==> src/rtl/wb_forward_unit.sv <==
// Writer side of the 32x64 register file: MEM/WB pipeline registers, regfile write
// port, decode-operand bypass network and load-use hazard detection.
module wb_forward_unit #(
    parameter int         WIDTH    = 64,
    parameter logic [4:0] ZERO_REG = 5'd31
) (
    input  logic             clk,
    input  logic             reset,
    input  logic             ex_valid,
    input  logic             ex_regwrite,
    input  logic             ex_memtoreg,
    input  logic [4:0]       ex_dest,
    input  logic [WIDTH-1:0] ex_alu_result,
    input  logic [WIDTH-1:0] mem_load_data,
    input  logic [4:0]       rd_reg1,
    input  logic [4:0]       rd_reg2,
    input  logic [WIDTH-1:0] rf_data1,
    input  logic [WIDTH-1:0] rf_data2,
    output logic [WIDTH-1:0] op_data1,
    output logic [WIDTH-1:0] op_data2,
    output logic             stall,
    output logic [WIDTH-1:0] WriteData,
    output logic [4:0]       WriteRegister,
    output logic             RegWrite
);

    logic             ex_we;

    logic             m_we_q, m_we_d;
    logic             m_memtoreg_q, m_memtoreg_d;
    logic [4:0]       m_dest_q, m_dest_d;
    logic [WIDTH-1:0] m_alu_q, m_alu_d;
    logic [WIDTH-1:0] m_res;

    logic             w_we_q, w_we_d;
    logic [4:0]       w_dest_q, w_dest_d;
    logic [WIDTH-1:0] w_data_q, w_data_d;

    logic [4:0]       rd_reg  [2];
    logic [WIDTH-1:0] rf_data [2];
    logic [WIDTH-1:0] op_data [2];
    logic [1:0]       load_hit;

    // Writes to the hardwired-zero register are squashed here so they never forward.
    assign ex_we = ex_valid & ex_regwrite & (ex_dest != ZERO_REG);
    assign m_res = m_memtoreg_q ? mem_load_data : m_alu_q;

    always_comb begin
        m_we_d       = ex_we;
        m_memtoreg_d = ex_memtoreg;
        m_dest_d     = ex_dest;
        m_alu_d      = ex_alu_result;
        w_we_d       = m_we_q;
        w_dest_d     = m_dest_q;
        w_data_d     = m_res;
    end

    always_ff @(posedge clk) begin
        if (reset) begin
            m_we_q       <= 1'b0;
            m_memtoreg_q <= 1'b0;
            m_dest_q     <= ZERO_REG;
            m_alu_q      <= '0;
            w_we_q       <= 1'b0;
            w_dest_q     <= ZERO_REG;
            w_data_q     <= '0;
        end else begin
            m_we_q       <= m_we_d;
            m_memtoreg_q <= m_memtoreg_d;
            m_dest_q     <= m_dest_d;
            m_alu_q      <= m_alu_d;
            w_we_q       <= w_we_d;
            w_dest_q     <= w_dest_d;
            w_data_q     <= w_data_d;
        end
    end

    assign rd_reg[0]  = rd_reg1;
    assign rd_reg[1]  = rd_reg2;
    assign rf_data[0] = rf_data1;
    assign rf_data[1] = rf_data2;

    // Youngest producer wins; a load still in EX cannot supply data yet, so it stalls.
    always_comb begin
        load_hit = 2'b00;
        for (int n = 0; n < 2; n++) begin
            op_data[n] = rf_data[n];
            if (rd_reg[n] == ZERO_REG) begin
                op_data[n] = rf_data[n];
            end else if (ex_we && (ex_dest == rd_reg[n])) begin
                if (ex_memtoreg) begin
                    load_hit[n] = 1'b1;
                end else begin
                    op_data[n] = ex_alu_result;
                end
            end else if (m_we_q && (m_dest_q == rd_reg[n])) begin
                op_data[n] = m_res;
            end else if (w_we_q && (w_dest_q == rd_reg[n])) begin
                op_data[n] = w_data_q;
            end
        end
    end

    assign op_data1      = op_data[0];
    assign op_data2      = op_data[1];
    assign stall         = |load_hit;

    assign RegWrite      = w_we_q;
    assign WriteRegister = w_dest_q;
    assign WriteData     = w_data_q;

endmodule
==> config.mk <==
export PLATFORM = asap7
export DESIGN_NAME = wb_forward_unit
export DESIGN_NICKNAME = d
export VERILOG_FILES = /design/src/rtl/wb_forward_unit.sv
export SDC_FILE = /design/constraint.sdc
export NUM_CORES = 1
export LEC_CHECK = 0
export CAP_MARGIN = 5
export CORE_ASPECT_RATIO = 0.7
export CORE_MARGIN = 2
export CORE_UTILIZATION = 39
export CORNER = TC
export DETAILED_ROUTE_END_ITERATION = 6
export DONT_BUFFER_PORTS = 1
export SLEW_MARGIN = 20
export SYNTH_ARGS = -nofsm -noshare
export SYNTH_HDL_FRONTEND = slang
export SYNTH_SLANG_ARGS = --single-unit
==> constraint.sdc <==
# times in ps, capacitances in fF
create_clock -name clk -period 480 [get_ports clk]
set_input_delay 24 -clock clk [delete_from_list [all_inputs] [get_ports clk]]
set_output_delay 24 -clock clk [all_outputs]
set_load 3 [all_outputs]
## After elaboration in Yosys (flattened, before gate mapping)

Index checks and enable logic that the tools add are counted.

- Flip-flop bits (word level): 141
- Output and inout bits: 199
- Word-level logic and storage cells: 41

- Eq/ne operators: 9
- Muxes and demuxes: 16
- Bitwise gates (word level): 2
- Reduce and logical (&&, ||, !) cells: 7

Operators by type and width:

| cell | count |
|---|---|
| 64-bit 2-to-1 mux | 11 |
| 5-bit equality test | 6 |
| 5-bit equality test, second input constant | 2 |
| 1-bit logical AND | 6 |
| 1-bit 2-to-1 mux | 5 |
| 5-bit inequality test, second input constant | 1 |
| 1-bit AND | 2 |
| 2-bit OR reduction | 1 |

## Longest topological paths before layout

Gate-level depths: netlist of run 1.

- Depth after elaboration: 6
- Depth in mapped cells: 8
- Mapped depth without buffers: 5

## Worst setup path after synthesis of run 1

OpenSTA, ideal clock, no wires.

- Path type: register to output
- Start: reg m_dest_q[1]
- End: out op_data1[53]
- Arrival time: 303.8 ps
- Slack: 152.2 ps
- Stages on the path, launching flop included: 8
- Cells stage by stage: DFFHQNx1 -> XNOR2x2 -> OR4x1 -> BUFx6f -> NOR2x2 -> BUFx6f -> OA31x2 -> OA222x2

- Cells in the longest elaborated chain, start to end: 5

RTL lines:

| item | RTL line | RTL |
|---|---|---|
| from (decl) | 31 | `logic [4:0] m_dest_q, m_dest_d;` |
| from (signal assigned) | 70 | `m_dest_q <= m_dest_d;` |
| 5-bit equality test | 96 | `end else if (m_we_q && (m_dest_q == rd_reg[n])) begin` |
| 1-bit logical AND | 96 |  |
| 64-bit 2-to-1 mux | 96 |  |
| 64-bit 2-to-1 mux | 90 | `end else if (ex_we && (ex_dest == rd_reg[n])) begin` |
| 64-bit 2-to-1 mux | 88 | `if (rd_reg[n] == ZERO_REG) begin` |
| to (decl) | 19 | `output logic [WIDTH-1:0] op_data1,` |

No other way between the ends.

## Worst setup path in the final report of run 1

- Start: reg w_dest_q[1], in the netlist WriteRegister[1]
- End: out op_data1[47]

- Cells in the longest elaborated chain, start to end: 6

RTL lines:

| item | RTL line | RTL |
|---|---|---|
| from (decl) | 36 | `logic [4:0] w_dest_q, w_dest_d;` |
| from (signal assigned) | 73 | `w_dest_q <= w_dest_d;` |
| 5-bit equality test | 98 | `end else if (w_we_q && (w_dest_q == rd_reg[n])) begin` |
| 1-bit logical AND | 98 |  |
| 64-bit 2-to-1 mux | 98 |  |
| 64-bit 2-to-1 mux | 96 |  |
| 64-bit 2-to-1 mux | 90 |  |
| 64-bit 2-to-1 mux | 88 |  |

No other way between the ends.

==> results of run 1 <==
## flip-flops by register name, indices dropped and copies added (netlist names)
register	flops
m_we_q	1
m_dest_q	5
m_alu_q	64
WriteRegister	5
WriteData	64
m_memtoreg_q	1
RegWrite	1
## power by group through the flow
stage	Sequential (uW)	Clock (uW)	Combinational (uW)
2_1_floorplan	382	0	234
3_3_place_gp	383	0	255
3_5_place_dp	383	0	256
4_1_cts	374	485	297
5_1_grt	375	498	325
6_report	375	481	316
## cells in the mapped netlist, drive strengths merged
cell / number
AND2: 133
OA21: 257
OR5: 3
NAND2: 12
OR2: 10
NOR3: 1
OA22: 66
BUF: 185
OA31: 129
XNOR2: 9
DFFHQN: 141
AOI21: 4
AND5: 4
NOR2: 71
XOR2: 14
AO21: 3
OR4: 134
OAI22: 2
INV: 74
OA222: 64
OAI21: 1
AND4: 129
## layer usage
layer | track usage | share of wire | vias to the layer above
M7 | 0.000742 | 0.00051 | -
M6 | 0 | 0 | 3
M5 | 0.0485 | 0.068 | 5
M1 | - | - | 6130
M4 | 0.0822 | 0.18 | 423
M3 | 0.235 | 0.42 | 2295
M2 | 0.278 | 0.33 | 9804
## critical path: cells and delay by family, from the launching register on
kind	cells	cell delay (ps)
buffers and inverters	1	40
AOI/OAI and AO/OA	3	119
xor gates and xnor gates	1	58
DFF	1	73
and+or+nand+nor	1	30
## area by class of cell
class	instances	share of cell area
multi-input combinational	1048	0.584
tap	168	0.0223
timing repair buffer	455	0.157
clock inverter	5	0.00199
clock buffer	27	0.0323
sequential	141	0.187
inverter	74	0.0150
## repair_timing
action / CTS / global route
gates resized for setup: 4 / 6
setup endpoints to repair: 100 / 103
pin swaps: 0 / 4
gates cloned: 0 / 2
setup buffers: 0 / 1
hold buffers: 301 / 114
hold endpoints to repair: 139 / 59
## metrics by stage
stage,cells,total power [uW]
after floorplan,1446,616
after global placement,1468,638
after detailed placement,1468,639
after CTS,1801,1160
after global routing,1918,1200
final,1918,1170
## kinds of logic (layout without fill, tap and decap cells)
| family | count (synthesis) | after routing |
|---|---|---|
| xor+xnor | 23 | 25 |
| buf+inv | 259 | 561 |
| compound gates | 526 | 526 |
| flops | 141 | 141 |
| simple gates | 497 | 497 |
## worst paths after layout
| path | from | endpoint | slack, ps | cells after the start |
|---|---|---|---|---|
| setup / recovery | WriteRegister[1]$_SDFF_PP1_ | op_data1[47] | -1 | 6 |
| hold / removal | ex_regwrite | m_we_q$_SDFF_PP0_ | 1 | 4 |
| setup reg to reg | m_memtoreg_q$_SDFF_PP0_ | WriteData[31]$_SDFF_PP0_ | 192 | 5 |
| hold reg to reg | m_dest_q[0]$_SDFF_PP1_ | WriteRegister[0]$_SDFF_PP1_ | 57 | 1 |
==> flow_metrics.tcl, run 1 <==
set metrics [dict create \
    status "finished with violations" \
    violations "negative setup slack" \
    setup_viol 2 \
    worstMarginPinSlew_ps 254 \
    cts_max_path_buffers 2 \
    dieArea_sq_um 674 \
    coreArea_sq_um 473 \
    areaGrowthSynthToFinish_pct 17.5 \
    drt_pre_antenna_iters 4 \
    synthAdderAreaFrac 0 \
    cts_tree "built" \
    drc 0 \
    ctsHtreeMaxLevel 4 \
    pre_cts_ws_ps 77.3 \
    powerDensity_nw_per_um2 5320 \
    stdcell_area_sq_um 220 \
    p_sw_uw 345 \
    required_ps 456 \
    hold_viol 0 \
    synth_cell_types 27 \
    seq_power_share 0.320 \
    seq_area_sq_um 41.1 \
    hpwl_um 4970 \
    numPortBuffers 0 \
    initial_utilization 0.396 \
    synth_compound_area_frac 0.408 \
    synth_simple_gate_area_frac 0.257 \
    drt-vias-per-instance 9.73 \
    grt_overflow_total 0 \
    grt_start_max_net_pins 65 \
    dr.first_iter.drc_count 528 \
    irDropWorstVdd_v 0.00291 \
    grt_pass1_wl_um 10700 \
    pwr-share-clk 0.410 \
    maxCapViolations 0 \
    fin_tns_setup_ps -1.37 \
    synth_seq_cells 141 \
    utilization 0.465 \
    root_buffer "BUFx8" \
    num_io_pins 475 \
    hold_slack_ps 1.23 \
    syn_inst 1446 \
    synth_comb_area_leader "compound AO/OA/AOI/OAI gates" \
    die_x_um 30.2 \
    path_max_fanout 64 \
    yosys-top-cells-area "DFFHQNx1, OA31x2, OA21x2" \
    clkSinkCount 141 \
    final.min_clock_period_ps 481 \
    antenna_cells 0 \
    yosys_warnings 1 \
    grt_pass1_vias 15681 \
    synth_area_sq_um 187 \
    cts-buffers-inserted 17 \
    wl_um 7860 \
    mostFrequentLayoutCells "BUFx2, OA21x2, DFFHQNx1" \
    multi_input_area_sq_um 129 \
    ant_nets 0 \
    slew_violations 0 \
    rows 67 \
    die_h_um 22.3 \
    wl_per_cell_um 4.10 \
    worstSetupPathType "register to output pin" \
    clk_latency_ps 82 \
    wl_m4_um 1440 \
    final_common_cell "BUFx2" \
    via_count 18660 \
    slowest_delay_ps 73 \
    leakage_uw 0.190 \
    post-route-period-util 1.00 \
    hold_class "primary input to register" \
    cp.arrival_ps 457 \
    swShare 0.294 \
    grt_use_total 0.131 \
    slowest_stage "DFFHQNx1" \
    wirelength_m2_um 2570 \
    synthXorXnorAreaFrac 0.0199 \
    synth.largest_area_cell "DFFHQNx1" \
    clock_skew_ps 6.54 \
    setup_slack_ps -1.00 \
    dpl-instance-area_sq_um 182 \
    intPower_uw 827 \
    path_cells "XOR2x2 > NAND2x1 > BUFx6f > OA21x2 > OA31x2 > OA222x2" \
    place.gp.congestion 0.583 \
    drive_gt1_frac 0.670 \
    routed-wl-m3_um 3300 \
    syn_area_per_cell_sq_um 0.129 \
    relSlewSlack 0.207 \
    synth_top_area_frac 0.220 \
    layout.nets 2013 \
    yosysSeqAreaShare 0.220 \
    fmaxAchievable_mhz 2080 \
    p_comb_frac 0.270 \
    nFillCells 2340 \
    path_clk_slew_ps 13 \
    cp-start-kind "register" \
    end_kind "output pin" \
    synthesis.nets 1722 \
]
(Power assumes the default switching activity.)
==> run 2: changes to the inputs <==
CORE_MARGIN = 0.5   (was 2)
clock period = 470 ps   (was 480 ps; I/O delays follow)
==> run 2 against run 1 <==
The run now ends clean. Via count down 3.3%. Flip-flop and latch count unchanged. Clock power up 7.9%. Wire length down 15%. Final cell count up 0.89%. Total power up 4.2%. Register-to-register slack better by 9.6 ps. Combinational power up 1%. Utilization up 0.38 points. Cell area up 0.82%. Sequential share of layout area down 0.15 points. Critical path type unchanged.
==> flow_metrics.tcl, run 2 (synthesized netlist as in run 1, its figures left out) <==
set metrics [dict create \
    relSlewSlack 0.335 \
    post-route-period-util 0.984 \
    dr.first_iter.drc_count 341 \
    hold_viol 0 \
    swShare 0.292 \
    p_comb_frac 0.262 \
    cp.arrival_ps 439 \
    final_common_cell "BUFx2" \
    cts_tree "built" \
    worst-path-buf-inv 1 \
    drt-vias-per-instance 9.32 \
    slew_violations 0 \
    worstSetupPathType "register to output pin" \
    fin_tns_setup_ps 0 \
    final_cell_count_no_fill 1935 \
    dieArea_sq_um 526 \
    grt_overflow_total 0 \
    drive_gt1_frac 0.674 \
    powerDensity_nw_per_um2 5500 \
    end_kind "output pin" \
    maxCapViolations 0 \
    clk_latency_ps 80 \
    drt_pre_antenna_iters 4 \
    cts_max_path_buffers 2 \
    dp_cells 1473 \
    cts-buffers-inserted 17 \
    routed-wl-m3_um 2930 \
    hold_slack_ps 4.42 \
    seq_power_share 0.313 \
    rows 67 \
    place.gp.congestion 0.599 \
    num_io_pins 475 \
    coreArea_sq_um 473 \
    clkSinkCount 141 \
    grt_pass1_wl_um 9310 \
    ant_nets 0 \
    die_h_um 19.3 \
    grt_pass1_vias 15717 \
    initial_utilization 0.396 \
    rsz0062_at_grt "no" \
    required_ps 447 \
    clock_skew_ps 6.05 \
    final.min_clock_period_ps 463 \
    leakage_uw 0.193 \
    via_count 18035 \
    mostFrequentLayoutCells "BUFx2, OA21x2, DFFHQNx1" \
    layout.nets 2030 \
    drc 0 \
    slowest_delay_ps 67 \
    setup_slack_ps 7.47 \
    path_cells "XNOR2x2 > OR4x1 > NOR2x2 > BUFx6f > OA31x2 > OA21x2" \
    hpwl_um 4180 \
    die_x_um 27.2 \
    path_max_fanout 26 \
    fmaxAchievable_mhz 2160 \
    root_buffer "BUFx8" \
    intPower_uw 864 \
    numPortBuffers 0 \
    ctsHtreeMaxLevel 4 \
    pwr-share-clk 0.425 \
    wl_m4_um 1170 \
    crit_family "simple AND/OR/NAND/NOR gates" \
    cp-start-kind "register" \
    grt_use_total 0.145 \
    grt_start_max_net_pins 65 \
    hold_class "primary input to register" \
    p_sw_uw 357 \
    antenna_cells 0 \
    status "complete, no violations" \
    wl_per_cell_um 3.46 \
    worstMarginPinSlew_ps 213 \
    setup_viol 0 \
    irDropWorstVdd_v 0.00375 \
    slowest_stage "DFFHQNx1" \
    pre_cts_ws_ps 75.6 \
    power_uw 1220 \
    wirelength_m2_um 2220 \
    areaGrowthSynthToFinish_pct 18.5 \
    path_clk_slew_ps 15 \
    wl_um 6700 \
]
[run 2: stage by stage]
stage / cell area (sq um) / utilization
3_3_place_gp: 182 / 0.385
4_1_cts: 213 / 0.449
2_1_floorplan: 187 / -
6_report: 222 / 0.469
3_5_place_dp: 182 / 0.385
5_1_grt: 222 / 0.469
[run 2: metal layers]
metal	vias to the layer above	GRT usage	share of wire
M1	6167	-	-
M2	9414	0.323	0.33
M3	2047	0.276	0.44
M4	403	0.0693	0.18
M5	4	0.0391	0.055
M6	0	0	0.00015
M7	-	0	0
[run 2: what timing repair did]
| action | in CTS | in global routing |
|---|---|---|
| setup buffers | 0 | 4 |
| setup endpoints to repair | 32 | 17 |
| pin swaps | 1 | 1 |
| gates resized for setup | 0 | 1 |
| hold endpoints to repair | 136 | 67 |
| cloned | 1 | 0 |
| hold buffers | 302 | 123 |
[run 2: worst reg2reg max path, stage by stage (launching register included)]
cell,delay [ps]
DFFHQNx1,59
INVx4,45
BUFx6f,50
AND2x2,46
BUFx2,19
OA21x2,20
BUFx2,18
[run 2: worst paths after layout]
path | from | cells after the start | slack, ps | to
max reg2reg | m_memtoreg_q$_SDFF_PP0_ | 6 | 202 | WriteData[12]$_SDFF_PP0_
min | mem_load_data[39] | 4 | 4 | WriteData[39]$_SDFF_PP0_
max | m_dest_q[4]$_SDFF_PP1_ | 6 | 7 | op_data2[52]
min reg2reg | m_dest_q[4]$_SDFF_PP1_ | 1 | 59 | WriteRegister[4]$_SDFF_PP1_
[run 2: power by group through the flow]
stage | Sequential (uW) | Combinational, uW | Clock, uW
floorplan | 390 | 239 | 0
global placement | 391 | 255 | 0
detailed placement | 391 | 256 | 0
CTS | 382 | 298 | 525
global route | 382 | 329 | 538
finish | 382 | 320 | 519
[run 2: area by class of cell]
cell class / instances / area (sq um)
Fill cell: 2337 / 251
Timing Repair Buffer: 473 / 36.0
Tap cell: 168 / 4.90
Inverter: 74 / 3.31
Clock buffer: 25 / 7.29
Clock inverter: 7 / 0.904
Sequential cell: 141 / 41.1
Multi-Input combinational cell: 1047 / 128
==> run 3: changes to the inputs <==
clock period = 430 ps   (was 470 ps; I/O delays follow)
==> run 3 against run 2 <==
Count of clock-buffer cells in the layout decreased by 5. First-iteration DRC count rose by 26%. Clock skew about the same. Non-clock buffer count increased by 51. Register-to-register slack got worse by 45 ps. Combinational power rose by 14%. Worst hold slack better by 0.46 ps. Flip-flop and latch count unchanged. Via count up 1.6%. Critical path type unchanged.
==> flow_metrics.tcl, run 3 (synthesized netlist as in run 1, its figures left out) <==
set metrics [dict create \
    status "complete, no violations" \
    slowest_delay_ps 61 \
    drive_gt1_frac 0.686 \
    fmaxAchievable_mhz 2350 \
    post-route-period-util 0.991 \
    rsz0062_at_grt "yes" \
    final_common_cell "BUFx2" \
    wirelength_m2_um 2310 \
    cp-start-kind "register" \
    maxCapViolations 0 \
    utilization 0.480 \
    die_x_um 27.2 \
    drt-vias-per-instance 9.23 \
    drt_pre_antenna_iters 4 \
    powerDensity_nw_per_um2 5740 \
    clock_skew_ps 6.07 \
    layout.nets 2080 \
    grt_use_total 0.147 \
    die_h_um 19.3 \
    ant_nets 0 \
    hold_class "primary input to register" \
    num_io_pins 475 \
    clk_latency_ps 82 \
    end_kind "output pin" \
    cp.arrival_ps 405 \
    relSlewSlack 0.370 \
    place.gp.congestion 0.607 \
    irDropWorstVdd_v 0.00412 \
    wl_m4_um 1240 \
    worstMarginPinSlew_ps 202 \
    rows 67 \
    cts_max_path_buffers 2 \
    crit_family "compound AO/OA/AOI/OAI gates" \
    grt_start_max_net_pins 92 \
    wl_um 6820 \
    leakage_uw 0.202 \
    dieArea_sq_um 526 \
    hold_slack_ps 4.88 \
    clkSinkCount 141 \
    path_cells "XOR2x2 > BUFx6f > AND4x1 > OA31x2 > OA222x2" \
    grt_overflow_total 0 \
    hold_viol 0 \
    path_clk_slew_ps 14 \
    cts-buffers-inserted 17 \
    ctsHtreeMaxLevel 4 \
    worstSetupPathType "register to output pin" \
    cts_tree "built" \
    required_ps 409 \
    root_buffer "BUFx8" \
    areaGrowthSynthToFinish_pct 21.1 \
    initial_utilization 0.396 \
    via_count 18330 \
    slew_violations 0 \
    path_max_fanout 64 \
    mostFrequentLayoutCells "BUFx2, OA21x2, DFFHQNx1" \
    setup_viol 0 \
    routed-wl-m3_um 2880 \
    grt_pass1_wl_um 9420 \
    hpwl_um 4250 \
    drc 0 \
    coreArea_sq_um 473 \
    numPortBuffers 0 \
    grt_pass1_vias 15756 \
    wl_per_cell_um 3.44 \
    slowest_stage "DFFHQNx1" \
    dr.first_iter.drc_count 431 \
    final.min_clock_period_ps 426 \
    antenna_cells 0 \
    worst-path-buf-inv 1 \
]
==> run 3: cell types whose count changed in the layout (fill, tap and decap cells not counted), sizes merged <==
cell / previous run / this run
BUF: 498 / 544
AND5: 5 / 4
INV: 80 / 84
CKINVDC: 1 / 2
==> run 3: worst paths after layout <==
check                                            startpoint                  endpoint  slack (ps)  depth (start not counted)
worst min register to register        m_alu_q[9]$_SDFF_PP0_   WriteData[9]$_SDFF_PP0_          71                          2
worst max-delay path            WriteRegister[1]$_SDFF_PP1_              op_data1[47]           4                          5
worst min-delay path                      mem_load_data[13]  WriteData[13]$_SDFF_PP0_           5                          4
worst max register to register      m_memtoreg_q$_SDFF_PP0_  WriteData[40]$_SDFF_PP0_         157                          6
==> run 3: stage by stage <==
| stage | worst slack [ps] | std cells | TNS [ps] | area, sq um | power (uW) |
|---|---|---|---|---|---|
| 5_1_grt | -1.29 | 1985 | -12.6 | 227 | 1330 |
| 4_1_cts | -1.24 | 1813 | -2.13 | 213 | 1270 |
| 3_5_place_dp | 53.4 | 1473 | 0 | 182 | 710 |
| 6_report | 3.89 | 1985 | 0 | 227 | 1300 |
| 3_3_place_gp | 56.8 | 1473 | 0 | 182 | 710 |
| 2_1_floorplan | 105 | 1446 | 0 | 187 | 687 |
==> run 3: layer usage <==
metal / global-route usage / part of all wire / vias to the layer above
M7: 0 / 0 / -
M6: 0.000855 / 0.00059 / 0
M5: 0.0431 / 0.056 / 4
M4: 0.0759 / 0.18 / 407
M3: 0.264 / 0.42 / 2201
M2: 0.337 / 0.34 / 9454
M1: - / - / 6264
==> run 3: final cells by class <==
type                            count  area, sq um
Sequential cell                   141         41.2
Timing Repair Buffer              524         41.4
Inverter                           74         3.31
Clock buffer                       20         6.07
Tap cell                          168         4.90
Multi-Input combinational cell   1046          128
Clock inverter                     12         1.63
Fill cell                        2371          246
==> run 3: where the power goes <==
| part | total [uW] | internal [uW] | switching [uW] |
|---|---|---|---|
| sequential | 417 | 408 | 8.64 |
| clock | 521 | 316 | 204 |
| combinational | 364 | 176 | 187 |
| total | 1300 | 901 | 400 |
==> run 3: timing repair <==
action                                  4_1_cts  5_1_grt
setup buffers                                 5       10
cloned                                        0        2
hold buffers                                303      160
endpoints found under the hold margin       136       83
pin swaps                                     3       35
endpoints found under the setup margin      128      128
resized for setup                            28       42
==> run 3: tightest hold or removal path, stage by stage <==
cell and delay, ps:
BUFx2 15, AND2x2 20, BUFx2 19, OA21x2 22
